File: config.mk
export PLATFORM = ihp-sg13g2
export DESIGN_NAME = uint8_div
export DESIGN_NICKNAME = d
export VERILOG_FILES = /design/src/rtl/uint8_div.sv
export SDC_FILE = /design/constraint.sdc
export NUM_CORES = 1
export LEC_CHECK = 0
export BUFFER_PORTS_ARGS = -buffer_cell sg13g2_buf_2
export CORE_AREA = 18 18 127 103
export DETAILED_ROUTE_END_ITERATION = 12
export DIE_AREA = 0 0 145 121
export PLACE_DENSITY = 0.83
export SYNTH_ARGS = -nofsm -noshare
export SYNTH_HDL_FRONTEND = slang
export SYNTH_SLANG_ARGS = --single-unit
File: constraint.sdc
create_clock -name clk -period 2.75 [get_ports clk]
set_input_delay 0.55 -clock clk [delete_from_list [all_inputs] [get_ports clk]]
set_output_delay 0.55 -clock clk [all_outputs]
set_load 0.02 [all_outputs]
File: src/rtl/uint8_div.sv
// Sequential restoring divider: one quotient bit per clock, valid/ready on both sides.
// Optional divide-by-zero flag output is enabled by defining DIV_ZERO_FLAG_EN.
module uint8_div #(
    parameter int DWIDTH = 8
) (
    input  logic              clk,
    input  logic              rst,
    input  logic              op_val,
    output logic              op_rdy,
    input  logic [DWIDTH-1:0] dividend,
    input  logic [DWIDTH-1:0] divisor,
    output logic              res_val,
    input  logic              res_rdy,
    output logic [DWIDTH-1:0] quotient,
    output logic [DWIDTH-1:0] remainder
`ifdef DIV_ZERO_FLAG_EN
    ,
    output logic              div_by_zero
`endif
);

    localparam int CW = $clog2(DWIDTH);

    typedef enum logic [1:0] {
        IDLE,
        CALC,
        DONE
    } state_t;

    state_t state, state_nxt;

    logic accept;
    logic retire;
    logic last_step;

    logic [DWIDTH-1:0] dvd_q;   // dividend shift register, fills with quotient bits
    logic [DWIDTH-1:0] dvs_q;
    logic [DWIDTH-1:0] rem_q;   // restored partial remainder, always < divisor
    logic [CW-1:0]     cnt_q;

    logic [DWIDTH:0]   shifted;
    logic [DWIDTH:0]   trial;
    logic              q_bit;
    logic [DWIDTH-1:0] rem_nxt;
    logic [DWIDTH-1:0] dvd_nxt;

    always_ff @(posedge clk) begin
        if (rst) begin
            state <= IDLE;
        end else begin
            state <= state_nxt;
        end
    end

    always_comb begin
        // NOTE: every output of this block gets a default first, so no path can infer a latch.
        state_nxt = state;
        op_rdy    = 1'b0;
        res_val   = 1'b0;
        accept    = 1'b0;
        retire    = 1'b0;
        last_step = 1'b0;
        case (state)
            IDLE: begin
                op_rdy = 1'b1;
                if (op_val) begin
                    accept    = 1'b1;
                    state_nxt = CALC;
                end
            end
            CALC: begin
                if (cnt_q == '0) begin
                    last_step = 1'b1;
                    state_nxt = DONE;
                end
            end
            DONE: begin
                res_val = 1'b1;
                if (res_rdy) begin
                    retire    = 1'b1;
                    state_nxt = IDLE;
                end
            end
            default: state_nxt = IDLE;
        endcase
    end

    // One restoring step: the subtractor is DWIDTH+1 bits so its MSB is the borrow.
    always_comb begin
        shifted = {rem_q, dvd_q[DWIDTH-1]};
        trial   = shifted - {1'b0, dvs_q};
        q_bit   = ~trial[DWIDTH];
        rem_nxt = q_bit ? trial[DWIDTH-1:0] : shifted[DWIDTH-1:0];
        dvd_nxt = {dvd_q[DWIDTH-2:0], q_bit};
    end

    always_ff @(posedge clk) begin
        // NOTE: sequential state uses non-blocking assignments so every register samples pre-edge values.
        if (rst) begin
            dvd_q     <= '0;
            dvs_q     <= '0;
            rem_q     <= '0;
            cnt_q     <= '0;
            quotient  <= '0;
            remainder <= '0;
        end else begin
            if (accept) begin
                dvd_q <= dividend;
                dvs_q <= divisor;
                rem_q <= '0;
                cnt_q <= CW'(DWIDTH - 1);
            end else if (state == CALC) begin
                dvd_q <= dvd_nxt;
                rem_q <= rem_nxt;
                cnt_q <= cnt_q - CW'(1);
            end
            // Result registers load only on the final step, so they hold through DONE.
            if (last_step) begin
                quotient  <= dvd_nxt;
                remainder <= rem_nxt;
            end
        end
    end

`ifdef DIV_ZERO_FLAG_EN
    always_ff @(posedge clk) begin
        if (rst) begin
            div_by_zero <= 1'b0;
        end else if (accept) begin
            div_by_zero <= (divisor == '0);
        end else if (retire) begin
            div_by_zero <= 1'b0;
        end
    end
`endif

endmodule

# [After elaboration in Yosys (flattened, before gate mapping)]
# Index checks and enable logic that the tools add are counted.
[totals] input_bits=20 output_inout_bits=18 wordCells=35 regBits=45
[op_classes] reduce_logical=5 addsub=2 bitwise_logic=1 n_eq_ne=5 mux=15
[op_table] op="$mux 8" count=3
[op_table] op="$sub 9x8->9" count=1
[op_table] op="$mux 1" count=6
[op_table] op="$mux 2" count=3
[op_table] op="$mux 3" count=2
[op_table] op="$ne 2x2->1 const B" count=3
[op_table] op="$pmux 2 s3" count=1
[op_table] op="$logic_not 3->1" count=1
[op_table] op="$reduce_and 3->1" count=1
[op_table] op="$sub 3x1->3 const B" count=1
[op_table] op="$eq 2x1->1 const B" count=1
[op_table] op="$eq 2x2->1 const B" count=1
[op_table] op="$logic_not 2->1" count=1
[op_table] op="$reduce_bool 2->1" count=1
[op_table] op="$reduce_or 2->1" count=1
[op_table] op="$not 1->1" count=1

# [Longest topological paths before layout]
# Gate-level depths: netlist of the first run.
[logic_depth] ltp_word=4 mapped_depth=9 ltp_nobuf=8

# [Least setup slack after synthesis of the first run]
# Ideal clock, no wire load.
[synth_timing] kind="reg2reg" startpoint="register dvs_q[1]" endpoint="register rem_q[3]" setup_ns=0.125 n_path_buf=1 path_slack_ns=1.338 arrival_ns=1.287 required_ns=2.625 synth_period_minus_slack_ns=1.412 path_stages_with_launch=10 path_cell_list="dfrbpq_1 -> nand2b_1 -> a221oi_1 -> o21ai_1 -> a22oi_1 -> a221oi_1 -> buf_4 -> nor4_1 -> xnor2_1 -> o21ai_1"
[synth_via] elab_chain_cells=2
[synth_rtl] item="start, declared" line_no="37" source="logic [DWIDTH-1:0] dvs_q;"
[synth_rtl] item="start signal, assigned" line_no="109" source="dvs_q <= divisor;"
[synth_rtl] item="$sub 9x8->9" line_no="91" source="trial = shifted - {1'b0, dvs_q};"
[synth_rtl] item="$mux 8" line_no="93" source="rem_nxt = q_bit ? trial[DWIDTH-1:0] : shifted[DWIDTH-1:0];"
[synth_rtl] item="end signal, assigned" line_no="114" source="rem_q <= rem_nxt;"
[synth_rtl] item="end, declared" line_no="38" source="logic [DWIDTH-1:0] rem_q;"
# No other way between the ends.
# A chain may end at the register's enable or synchronous reset.

# [Worst setup path in the final report of the first run]
[layout_timing] startpoint="register dvs_q[0]" endpoint="register rem_q[3]"
# The elaborated chain is that of the path after synthesis.

==> reports/results.txt, run 1 <==
Layout area overhead - 16.2%
Pleak - 236 nW
Post-CTS Setup Inserts - 0
sequential share of power - 63.5%
hold depth - 2
Setup crit start kind - flip-flop
H-tree level count - 3
maximum VDD drop - 0.00297 V
Core Region - 9020 sq um
area leader, netlist - dfrbpq_1
TritonCTS clock tree - done
syn avg cell area - 14.9 sq um
max-fanout violation count - 0
Slew @ Worst Pin - 0.597 ns
Synth cell types - 28
WL/cell - 22.1 microns
largest net degree at the start of global routing - 9
dpl hpwl - 7.30 mm
DR vias - 2382
Slew Limit Fails - 0
main area contributors after synthesis - dfrbpq_1 (46%), nand2_1 (9.1%), a21oi_1 (6.1%), o21ai_1 (6.1%), a221oi_1 (4.3%)
critical path class - flip-flop to flip-flop
final hold slack - 0.298 ns
Post-Syn Area - 4770 sq um
total of max-cap violations - 0
Worst-path clk slew - 0.05 ns
Antenna Nets Post-Route - 0
grt ovf - 0
R2R setup slack - 0.91 ns
area share of the largest cell type after synthesis - 46.2%
initial antenna violation count - 0
sequential-to-total area share from yosys stat - 46.2%
I/O pins - 38
Int Power - 1.19 mW
Antenna diodes - 0
Min-Delay Endpoint - quotient[6]
vias in the first global route - 2461
Total Nets Final - 430
Max Buffers Root-to-Sink - 2
CTS sink cnt - 45
drt initial violations - 166
r2r startpoint - dvs_q[0]
Tcrit/Tclk final - 66.9%
outcome - complete, no violations
final hold violation count - 0
DRC viols - 0
first-pass GRT wire length - 14.9 mm
Tmin final - 1.84 ns
Post-Syn Instances - 320
Synth warnings - 1
global router's overall resource usage - 7.50%
Root Buffer - buf_4
combinational share of power - 19.0%
CTS Buf Count - 9
P_sw - 356 uW
final wirelength - 9.10 mm
Clk Latency, worst-skew pair - 0.23 ns
RSZ-0062 raised after global routing - false
share of layout cells above drive strength 1 - 12.7%
Sw Share - 23.0%
worst hold start - dvd_q[5]
Rel. slew slack - 76.2%
routability cong. - 0.493
Worst EP arrival - 1.95 ns
Seq cells post-synth - 45
crit end category - flip-flop
Well Taps - 0
ys flop type - dfrbpq_1
FMAX - 0.543 GHz
Clock power frac - 17.5%
Final setup viols - 0
DIE WIDTH - 145 microns
via/cell ratio - 5.80
DRT Pass-1 Iters - 4
TNS Setup - 0 ns
crit path max fanout - 7
Critical Path RT - 2.85 ns
clock skew - 0.00791 ns
PD cells - 279 nW/um^2
die height - 121 microns
Initial Util - 52.9%
die area - 17500 sq um
R2R Path End - rem_q[3]
post-cts sizing count - 0
Hold Path Class - flip-flop to flip-flop
r2r worst-path depth - 8
Rows - 22
hold bufs inserted after CTS - 0
number of port buffers - 37
-- kinds of logic (layout without fill, tap and decap cells) --
logic type / count (synthesis) / after routing / share of synthesized area, %
other: 1 / 45 / 0.152
AND/OR/NAND/NOR: 139 / 139 / 25.8
XOR/XNOR: 15 / 15 / 4.57
flip-flops: 45 / 45 / 46.2
multiplexers: 2 / 2 / 0.761
AO/OA/AOI/OAI: 82 / 82 / 17.4
buffers and inverters: 36 / 83 / 5.14
-- power groups by stage --
stage / Clock (mW) / Sequential [mW] / Combinational [mW]
after floorplan: 0 / 0.995 / 0.214
after global placement: 0 / 0.992 / 0.281
final: 0.271 / 0.983 / 0.294
after global routing: 0.304 / 0.987 / 0.330
after detailed placement: 0 / 0.995 / 0.290
after CTS: 0.281 / 0.983 / 0.291
-- metal layers --
layer / share of wire, % / routed length [microns] / vias up / global-route usage [%]
Metal1: - / - / 1272 / -
Metal2: 52 / 4700 / 1035 / 19.1
Metal3: 44 / 3960 / 75 / 11.7
Metal4: 4.8 / 438 / 0 / 0.361
Metal5: 0 / 0 / - / 0
-- final cells by class --
cell class	count	area, sq um
clock buffer	9	131
clock inverter	3	16.3
fill	509	3480
inverter	17	92.5
multi-input combinational	238	2310
sequential	45	2200
tie	45	327
timing repair buffer	54	459
-- worst max path at each step --
stage	start	slack, ns	to	cells after the start
floorplan	dvs_q[1]	1.34	rem_q[3]	9
global placement	dvs_q[0]	1.01	rem_q[3]	8
detailed placement	dvs_q[0]	0.93	rem_q[3]	8
CTS	dvs_q[0]	0.91	rem_q[3]	8
global route	dvs_q[0]	0.66	rem_q[1]	8
finish	dvs_q[0]	0.91	rem_q[3]	8
-- cell usage after synthesis, drive strengths merged, types with 3 or more instances --
cell / instances
o21ai: 32
nand3: 10
nand2: 60
nor2: 11
dfrbpq: 45
inv: 17
buf: 19
a22oi: 3
nor3: 6
nand3b: 3
nor4: 9
nand2b: 16
xnor2: 13
nor2b: 6
and2: 7
or2: 5
a21oi: 32
a221oi: 14
-- state kept, by name, summed over array words and instances (netlist names) --
signal	count
dvd_q	8
dvs_q	8
quotient	8
rem_q	8
remainder	8
cnt_q	3
state	2
-- worst max-delay path, cell delays in order, from the launching register on --
cell	delay, ns
dfrbpq_1	0.20
nor2b_2	0.14
a221oi_1	0.12
o21ai_1	0.18
a22oi_1	0.22
a221oi_1	0.44
nor4_1	0.19
xnor2_1	0.14
o21ai_1	0.08
-- placed cells by master, fill, tap and decap left out, types with 4 or more instances in the layout --
master	n
o21ai_1	32
and2_1	7
inv_1	20
a221oi_1	14
xnor2_1	13
nand3_1	10
buf_1	17
buf_4	9
nor3_1	6
tiehi	45
nand2_1	60
nor2b_1	4
dfrbpq_1	45
a21oi_1	32
nor4_2	4
nor4_1	5
or2_1	5
nand2b_1	16
nor2_1	11
buf_2	37
-- through the flow --
stage	setup WS, ns	std cells	total power [mW]	instance area (sq um)	utilization, %
floorplan	1.34	364	1.21	5090	-
global placement	1.01	399	1.27	5390	59.8
detailed placement	0.931	399	1.28	5390	59.8
CTS	0.914	411	1.55	5540	61.4
global route	0.660	411	1.62	5540	61.4
finish	0.909	411	1.55	5540	61.4
(Power assumes the default switching activity.)
==> run 2, diff against run 1 <==
--- a/config.mk
+++ b/config.mk
@@ -5,10 +5,11 @@
 export SDC_FILE = /design/constraint.sdc
 export NUM_CORES = 1
 export LEC_CHECK = 0
+export ABC_AREA = 1
 export BUFFER_PORTS_ARGS = -buffer_cell sg13g2_buf_2
-export CORE_AREA = 18 18 127 103
+export CORE_AREA = 18 18 123 100
 export DETAILED_ROUTE_END_ITERATION = 12
-export DIE_AREA = 0 0 145 121
+export DIE_AREA = 0 0 141 118
 export PLACE_DENSITY = 0.83
 export SYNTH_ARGS = -nofsm -noshare
 export SYNTH_HDL_FRONTEND = slang
==> constraint.sdc (replaced) <==
create_clock -name clk -period 1.6 [get_ports clk]
set_input_delay 0.32 -clock clk [delete_from_list [all_inputs] [get_ports clk]]
set_output_delay 0.32 -clock clk [all_outputs]
set_load 0.02 [all_outputs]
==> run 2 against run 1 <==
  * Synthesized cell count shrank 20%
  * Non-clock buffer count rose by 16
  * First-iteration DRC count shrank 3.6%
  * Critical endpoint is now remainder[4]
  * Largest cell class is now sequential cells
  * Flip-flop and latch count stayed put
  * Synthesized area shrank 13%
  * Clock power grew 69%
  * Clock-buffer cell count stayed put
  * Critical path depth increased by 12
  * Via count is 16% lower
  * Combinational power grew 88%
  * Die area down 5.2%
==> reports/results.txt, run 2 <==
Total Nets Final - 390 (was 430)
Filler Cells Inserted - 451 (was 509)
Setup crit start kind - flip-flop (unchanged)
utilization after layout - 61.4% (about the same)
drt initial violations - 160 (was 166)
CTS sink cnt - 45 (unchanged)
Worst EP arrival - 1.70 ns (was 1.95 ns)
Rel. slew slack - 85.0% (was 76.2%)
area share of the largest cell type after synthesis - 53.4% (was 46.2%)
most frequent cells in the layout - tiehi (45), dfrbpq_1 (43), a21oi_1 (38), buf_2 (38), o21ai_1 (36) (was nand2_1 (60), dfrbpq_1 (45), tiehi (45))
DR vias - 1991 (was 2382)
die height - 118 microns (was 121 microns)
CTS Buf Count - 9 (unchanged)
Final Non-Filler Cells - 371 (was 411)
H-tree level count - 3 (unchanged)
Synth warnings - 1 (unchanged)
Slew @ Worst Pin - 0.377 ns (was 0.597 ns)
number of port buffers - 37 (unchanged)
Tcrit/Tclk final - 99.7% (was 66.9%)
dpl hpwl - 5.94 mm (was 7.30 mm)
Core Region - 8310 sq um (was 9020 sq um)
die area - 16600 sq um (was 17500 sq um)
crit end category - flip-flop (unchanged)
synth cell count leaders - dfrbpq_1 (45), a21oi_1 (38), o21ai_1 (36), nand2_1 (25), inv_1 (21) (was nand2_1 (60), dfrbpq_1 (45), a21oi_1 (32), o21ai_1 (32))
Max Buffers Root-to-Sink - 2 (unchanged)
first-pass GRT wire length - 12.2 mm (was 14.9 mm)
Layout area overhead - 23.5% (was 16.2%)
Antenna diodes - 0 (unchanged)
DIE WIDTH - 141 microns (was 145 microns)
hold bufs inserted after CTS - 0 (unchanged)
Initial Util - 49.7% (was 52.9%)
Slew Limit Fails - 0 (unchanged)
Critical Path RT - 1.71 ns (was 2.85 ns)
grt ovf - 0 (unchanged)
TritonCTS clock tree - done (unchanged)
Synth cell types - 22 (was 28)
total of max-cap violations - 0 (unchanged)
critical path class - flip-flop to flip-flop (unchanged)
final hold violation count - 0 (unchanged)
Root Buffer - buf_4 (unchanged)
Hold Path Class - flip-flop to flip-flop (unchanged)
largest net degree at the start of global routing - 9 (unchanged)
dominant cell by count in the synthesized netlist - dfrbpq_1 (was nand2_1)
WL/cell - 20.5 microns (was 22.1 microns)
final wirelength - 7.60 mm (was 9.10 mm)
multi-input logic area - 1690 sq um (was 2310 sq um)
Final setup viols - 0 (unchanged)
RSZ-0062 raised after global routing - true (was false)
crit path max fanout - 8 (was 7)
clock skew - 0.00572 ns (was 0.00791 ns)
maximum VDD drop - 0.00755 V (was 0.00297 V)
PD cells - 530 nW/um^2 (was 279 nW/um^2)
share of layout cells above drive strength 1 - 19.4% (was 12.7%)
sequential-to-total area share from yosys stat - 53.4% (was 46.2%)
via/cell ratio - 5.37 (was 5.80)
Worst-path clk slew - 0.05 ns (about the same)
I/O pins - 38 (unchanged)
routability cong. - 0.459 (was 0.493)
final hold slack - 0.288 ns (was 0.298 ns)
FMAX - 0.627 GHz (was 0.543 GHz)
post-placement cell count - 349 (was 399)
Clk Latency, worst-skew pair - 0.23 ns (about the same)
area leader, netlist - dfrbpq_1 (unchanged)
DRT Pass-1 Iters - 4 (unchanged)
TNS Setup - 0 ns (unchanged)
syn avg cell area - 16.1 sq um (was 14.9 sq um)
ys flop type - dfrbpq_1 (unchanged)
Well Taps - 0 (unchanged)
Antenna Nets Post-Route - 0 (unchanged)
Post-Syn Area - 4130 sq um (was 4770 sq um)
max-fanout violation count - 0 (unchanged)
Tmin final - 1.59 ns (was 1.84 ns)
DRC viols - 0 (unchanged)
main area contributors after synthesis - dfrbpq_1 (53%), a21oi_1 (8.4%), o21ai_1 (7.9%), nand2_1 (4.4%), nand2_2 (3.2%) (was dfrbpq_1 (46%), nand2_1 (9.1%), a21oi_1 (6.1%), o21ai_1 (6.1%), a221oi_1 (4.3%))
global router's overall resource usage - 6.59% (was 7.50%)
outcome - complete, no violations (unchanged)
Post-Syn Instances - 256 (was 320)
leading cell type in the layout, fill and taps excluded - tiehi (was nand2_1)
initial antenna violation count - 0 (unchanged)
Seq cells post-synth - 45 (unchanged)
vias in the first global route - 2009 (was 2461)
Rows - 21 (was 22)
Storage cell area - 2210 sq um (was 2200 sq um)
Pleak - 225 nW (was 236 nW)
## run 2: cell type report
cell class,instances,share of cell area [%]
flip-flops and latches,45,43.3
multi-input cells,176,33.1
repair buffers,70,11.6
tie cells,45,6.41
inverters,23,2.60
clock buffers,9,2.56
clock inverters,3,0.320
## run 2: stage by stage
step / setup slack [ns] / instance area (sq um) / power (mW)
floorplan: 0.125 / 4450 / 2.07
global placement: 0.0577 / 4870 / 2.20
detailed placement: -0.0719 / 4870 / 2.22
CTS: 0.00596 / 5050 / 2.68
global route: -0.158 / 5100 / 2.83
finish: 0.00520 / 5100 / 2.70
## run 2: power breakdown
group          total, mW  internal [mW]  switching, mW
clock              0.457          0.212          0.245
combinational      0.553          0.221          0.332
sequential          1.69           1.65         0.0447
total               2.70           2.08          0.621
## run 2: path summary, 6_finish.rpt
check	startpoint	to	slack [ns]	depth (start not counted)
min	quotient[3]	quotient[3]	0.29	2
max reg2reg	dvs_q[0]	remainder[4]	0.005	20
max	dvs_q[0]	remainder[4]	0.005	20
min reg2reg	quotient[3]	quotient[3]	0.29	2
## run 2: kinds of logic after synthesis
kind of cell	synth area share [%]
AOI/OAI and AO/OA	19.0
and+or+nand+nor	17.3
DFF	53.4
buffers and inverters	5.54
xor gates and xnor gates	4.57
other	0.176
## run 2: per-layer routing
metal	GRT usage [%]	wire length (microns)
Metal5	0	0
Metal3	10.3	3180
Metal2	16.8	4130
Metal4	0.0280	289
## run 2: what timing repair did
action                     CTS  global route
setup endpoints to repair   16            17
setup buffers                3             7
pin swaps                    3             8
resized for setup            3             0
hold endpoints to repair     0             0
## run 2: critical path: stages, from the launching register on
cell      delay, ns
dfrbpq_2       0.21
inv_4          0.03
nor2_2         0.06
o21ai_1        0.09
nand2_1        0.06
nand2_2        0.06
nand2_2        0.04
nand2_2        0.06
nand2_2        0.04
nand2_2        0.05
nand2_2        0.03
nand2_2        0.06
nand2_2        0.04
nand2_2        0.06
nand2_2        0.05
nand2_2        0.06
nand2_2        0.04
nand2_2        0.08
buf_8          0.10
o21ai_1        0.15
a21oi_1        0.10
==> run 3, diff against run 2 <==
--- a/config.mk
+++ b/config.mk
@@ -7,10 +7,12 @@
 export LEC_CHECK = 0
 export ABC_AREA = 1
 export BUFFER_PORTS_ARGS = -buffer_cell sg13g2_buf_2
-export CORE_AREA = 18 18 123 100
+export CELL_PAD_IN_SITES_DETAIL_PLACEMENT = 1
+export CELL_PAD_IN_SITES_GLOBAL_PLACEMENT = 1
+export CORE_AREA = 18 18 137 110
 export DETAILED_ROUTE_END_ITERATION = 12
-export DIE_AREA = 0 0 141 118
-export PLACE_DENSITY = 0.83
+export DIE_AREA = 0 0 155 128
+export PLACE_DENSITY = 0.81
 export SYNTH_ARGS = -nofsm -noshare
 export SYNTH_HDL_FRONTEND = slang
 export SYNTH_SLANG_ARGS = --single-unit
==> run 3 against run 2 <==
  * Non-clock buffer count decreased by 4
  * Clock-buffer cell count stayed put
  * Worst setup slack improved by 0.0011 ns
  * Clock skew grew 0.0017 ns
  * Clock power grew 4%
  * Global-route usage fell by 0.65 points
  * Utilization shrank 14 points
  * Sequential power barely moved
  * First-iteration DRC count shrank 51%
  * Critical path type unchanged
  * Critical endpoint is now remainder[1]
  * Highest routed layer unchanged
==> reports/results.txt, run 3 (synthesis results as in run 2) <==
outcome - complete, no violations (unchanged)
post-placement cell count - 347 (was 349)
Setup crit start kind - flip-flop (unchanged)
Final setup viols - 0 (unchanged)
final hold slack - 0.226 ns (was 0.288 ns)
critical path class - flip-flop to flip-flop (unchanged)
crit end category - flip-flop (unchanged)
drt initial violations - 79 (was 160)
vias in the first global route - 2007 (was 2009)
largest net degree at the start of global routing - 9 (unchanged)
Max Buffers Root-to-Sink - 2 (unchanged)
Worst-path clk slew - 0.05 ns (about the same)
clock skew - 0.00746 ns (was 0.00572 ns)
die area - 19800 sq um (was 16600 sq um)
GR peak layer - Metal2 (unchanged)
Power Total - 2.72 mW (was 2.70 mW)
total of max-cap violations - 0 (unchanged)
Filler Cells Inserted - 775 (was 451)
Final Non-Filler Cells - 367 (was 371)
hold depth - 2 (unchanged)
Well Taps - 0 (unchanged)
DP Area - 4860 sq um (was 4870 sq um)
Worst EP arrival - 1.71 ns (was 1.70 ns)
TNS Setup - 0 ns (unchanged)
WL/cell - 22.8 microns (was 20.5 microns)
Metal4 usage - 0% (was 0.0280%)
Slew Limit Fails - 0 (unchanged)
H-tree level count - 3 (unchanged)
Rows - 24 (was 21)
leading cell type in the layout, fill and taps excluded - tiehi (unchanged)
FMAX - 0.627 GHz (about the same)
I/O pins - 38 (unchanged)
CTS Buf Count - 9 (unchanged)
routing usage on Metal3 - 8.70% (was 10.3%)
fin area - 5090 sq um (was 5100 sq um)
DIE WIDTH - 155 microns (was 141 microns)
max-fanout violation count - 0 (unchanged)
first-pass GRT wire length - 13.1 mm (was 12.2 mm)
Critical Path RT - 1.71 ns (about the same)
final wirelength - 8.37 mm (was 7.60 mm)
Tmin final - 1.59 ns (about the same)
Pleak - 338 nW (was 225 nW)
Layout area overhead - 23.3% (was 23.5%)
final worst setup slack - 0.00630 ns (was 0.00520 ns)
r2r worst-path depth - 20 (unchanged)
crit path max fanout - 8 (unchanged)
Core Region - 10800 sq um (was 8310 sq um)
Antenna diodes - 0 (unchanged)
TritonCTS clock tree - done (unchanged)
Clk Latency, worst-skew pair - 0.24 ns (was 0.23 ns)
R2R setup slack - 0.006 ns (was 0.005 ns)
via/cell ratio - 5.32 (was 5.37)
most frequent cells in the layout - tiehi (45), dfrbpq_1 (41), buf_2 (41) (was tiehi (45), dfrbpq_1 (43), a21oi_1 (38), buf_2 (38), o21ai_1 (36))
DRT Pass-1 Iters - 4 (unchanged)
grt ovf - 0 (unchanged)
RSZ-0062 raised after global routing - true (unchanged)
number of port buffers - 37 (unchanged)
utilization after layout - 47.3% (was 61.4%)
Slew @ Worst Pin - 0.436 ns (was 0.377 ns)
share of layout cells above drive strength 1 - 21.5% (was 19.4%)
Initial Util - 38.4% (was 49.7%)
routability cong. - 0.483 (was 0.459)
dpl hpwl - 6.38 mm (was 5.94 mm)
die height - 128 microns (was 118 microns)
final hold violation count - 0 (unchanged)
global router's overall resource usage - 5.94% (was 6.59%)
Total Nets Final - 386 (was 390)
post-placement worst setup slack - -0.0284 ns (was -0.0719 ns)
PD cells - 534 nW/um^2 (was 530 nW/um^2)
DR vias - 1951 (was 1991)
Tcrit/Tclk final - 99.6% (was 99.7%)
Root Buffer - buf_4 (unchanged)
maximum VDD drop - 0.00535 V (was 0.00755 V)
initial antenna violation count - 0 (unchanged)
grt Metal2 use - 16.1% (was 16.8%)
Rel. slew slack - 82.6% (was 85.0%)
Antenna Nets Post-Route - 0 (unchanged)
CTS sink cnt - 45 (unchanged)
DRC viols - 0 (unchanged)
Hold Path Class - input port to flip-flop (was flip-flop to flip-flop)
## run 3: layout make-up
| class | instances | area, sq um | share of cell area [%] |
|---|---|---|---|
| Multi-Input combinational cell | 176 | 1700 | 33.4 |
| Sequential cell | 45 | 2210 | 43.5 |
| Inverter | 23 | 132 | 2.60 |
| Timing Repair Buffer | 66 | 570 | 11.2 |
| Tie cell | 45 | 327 | 6.42 |
| Clock buffer | 9 | 131 | 2.57 |
| Clock inverter | 3 | 16.3 | 0.321 |
## run 3: final timing paths
check              start           end
min                  rst      cnt_q[0]
min reg2reg  quotient[2]   quotient[2]
max             dvs_q[0]  remainder[1]
max reg2reg     dvs_q[0]  remainder[1]
## run 3: repair_timing
item	CTS	global route
hold buffers	0	0
endpoints found under the hold margin	0	0
gates resized for setup	3	4
endpoints found under the setup margin	12	17
pin swaps	5	10
setup buffers	3	6
## run 3: report_power, final
group / switching, mW / internal [mW] / total [mW]
registers: 0.0458 / 1.65 / 1.69
logic: 0.335 / 0.217 / 0.551
clock network: 0.262 / 0.213 / 0.474
total: 0.642 / 2.07 / 2.72
## run 3: critical path, cell delays in order, from the launching register on
cell	delay (ns)
dfrbpq_2	0.20
inv_4	0.03
nor2_2	0.06
o21ai_1	0.08
nand2_1	0.05
nand2_2	0.06
nand2_2	0.04
nand2_2	0.06
nand2_2	0.04
nand2_2	0.06
nand2_2	0.04
nand2_2	0.05
nand2_2	0.04
nand2_2	0.06
nand2_2	0.05
nand3_1	0.14
nand2_2	0.11
buf_8	0.11
nand2b_2	0.04
o21ai_1	0.06
a21oi_1	0.09
## run 3: metal layers
| layer | wire length, microns | part of all wire, % | up-vias |
|---|---|---|---|
| Metal1 | - | - | 1072 |
| Metal5 | 0 | 0 | - |
| Metal4 | 183 | 2.2 | 0 |
| Metal2 | 4840 | 58 | 858 |
| Metal3 | 3350 | 40 | 21 |
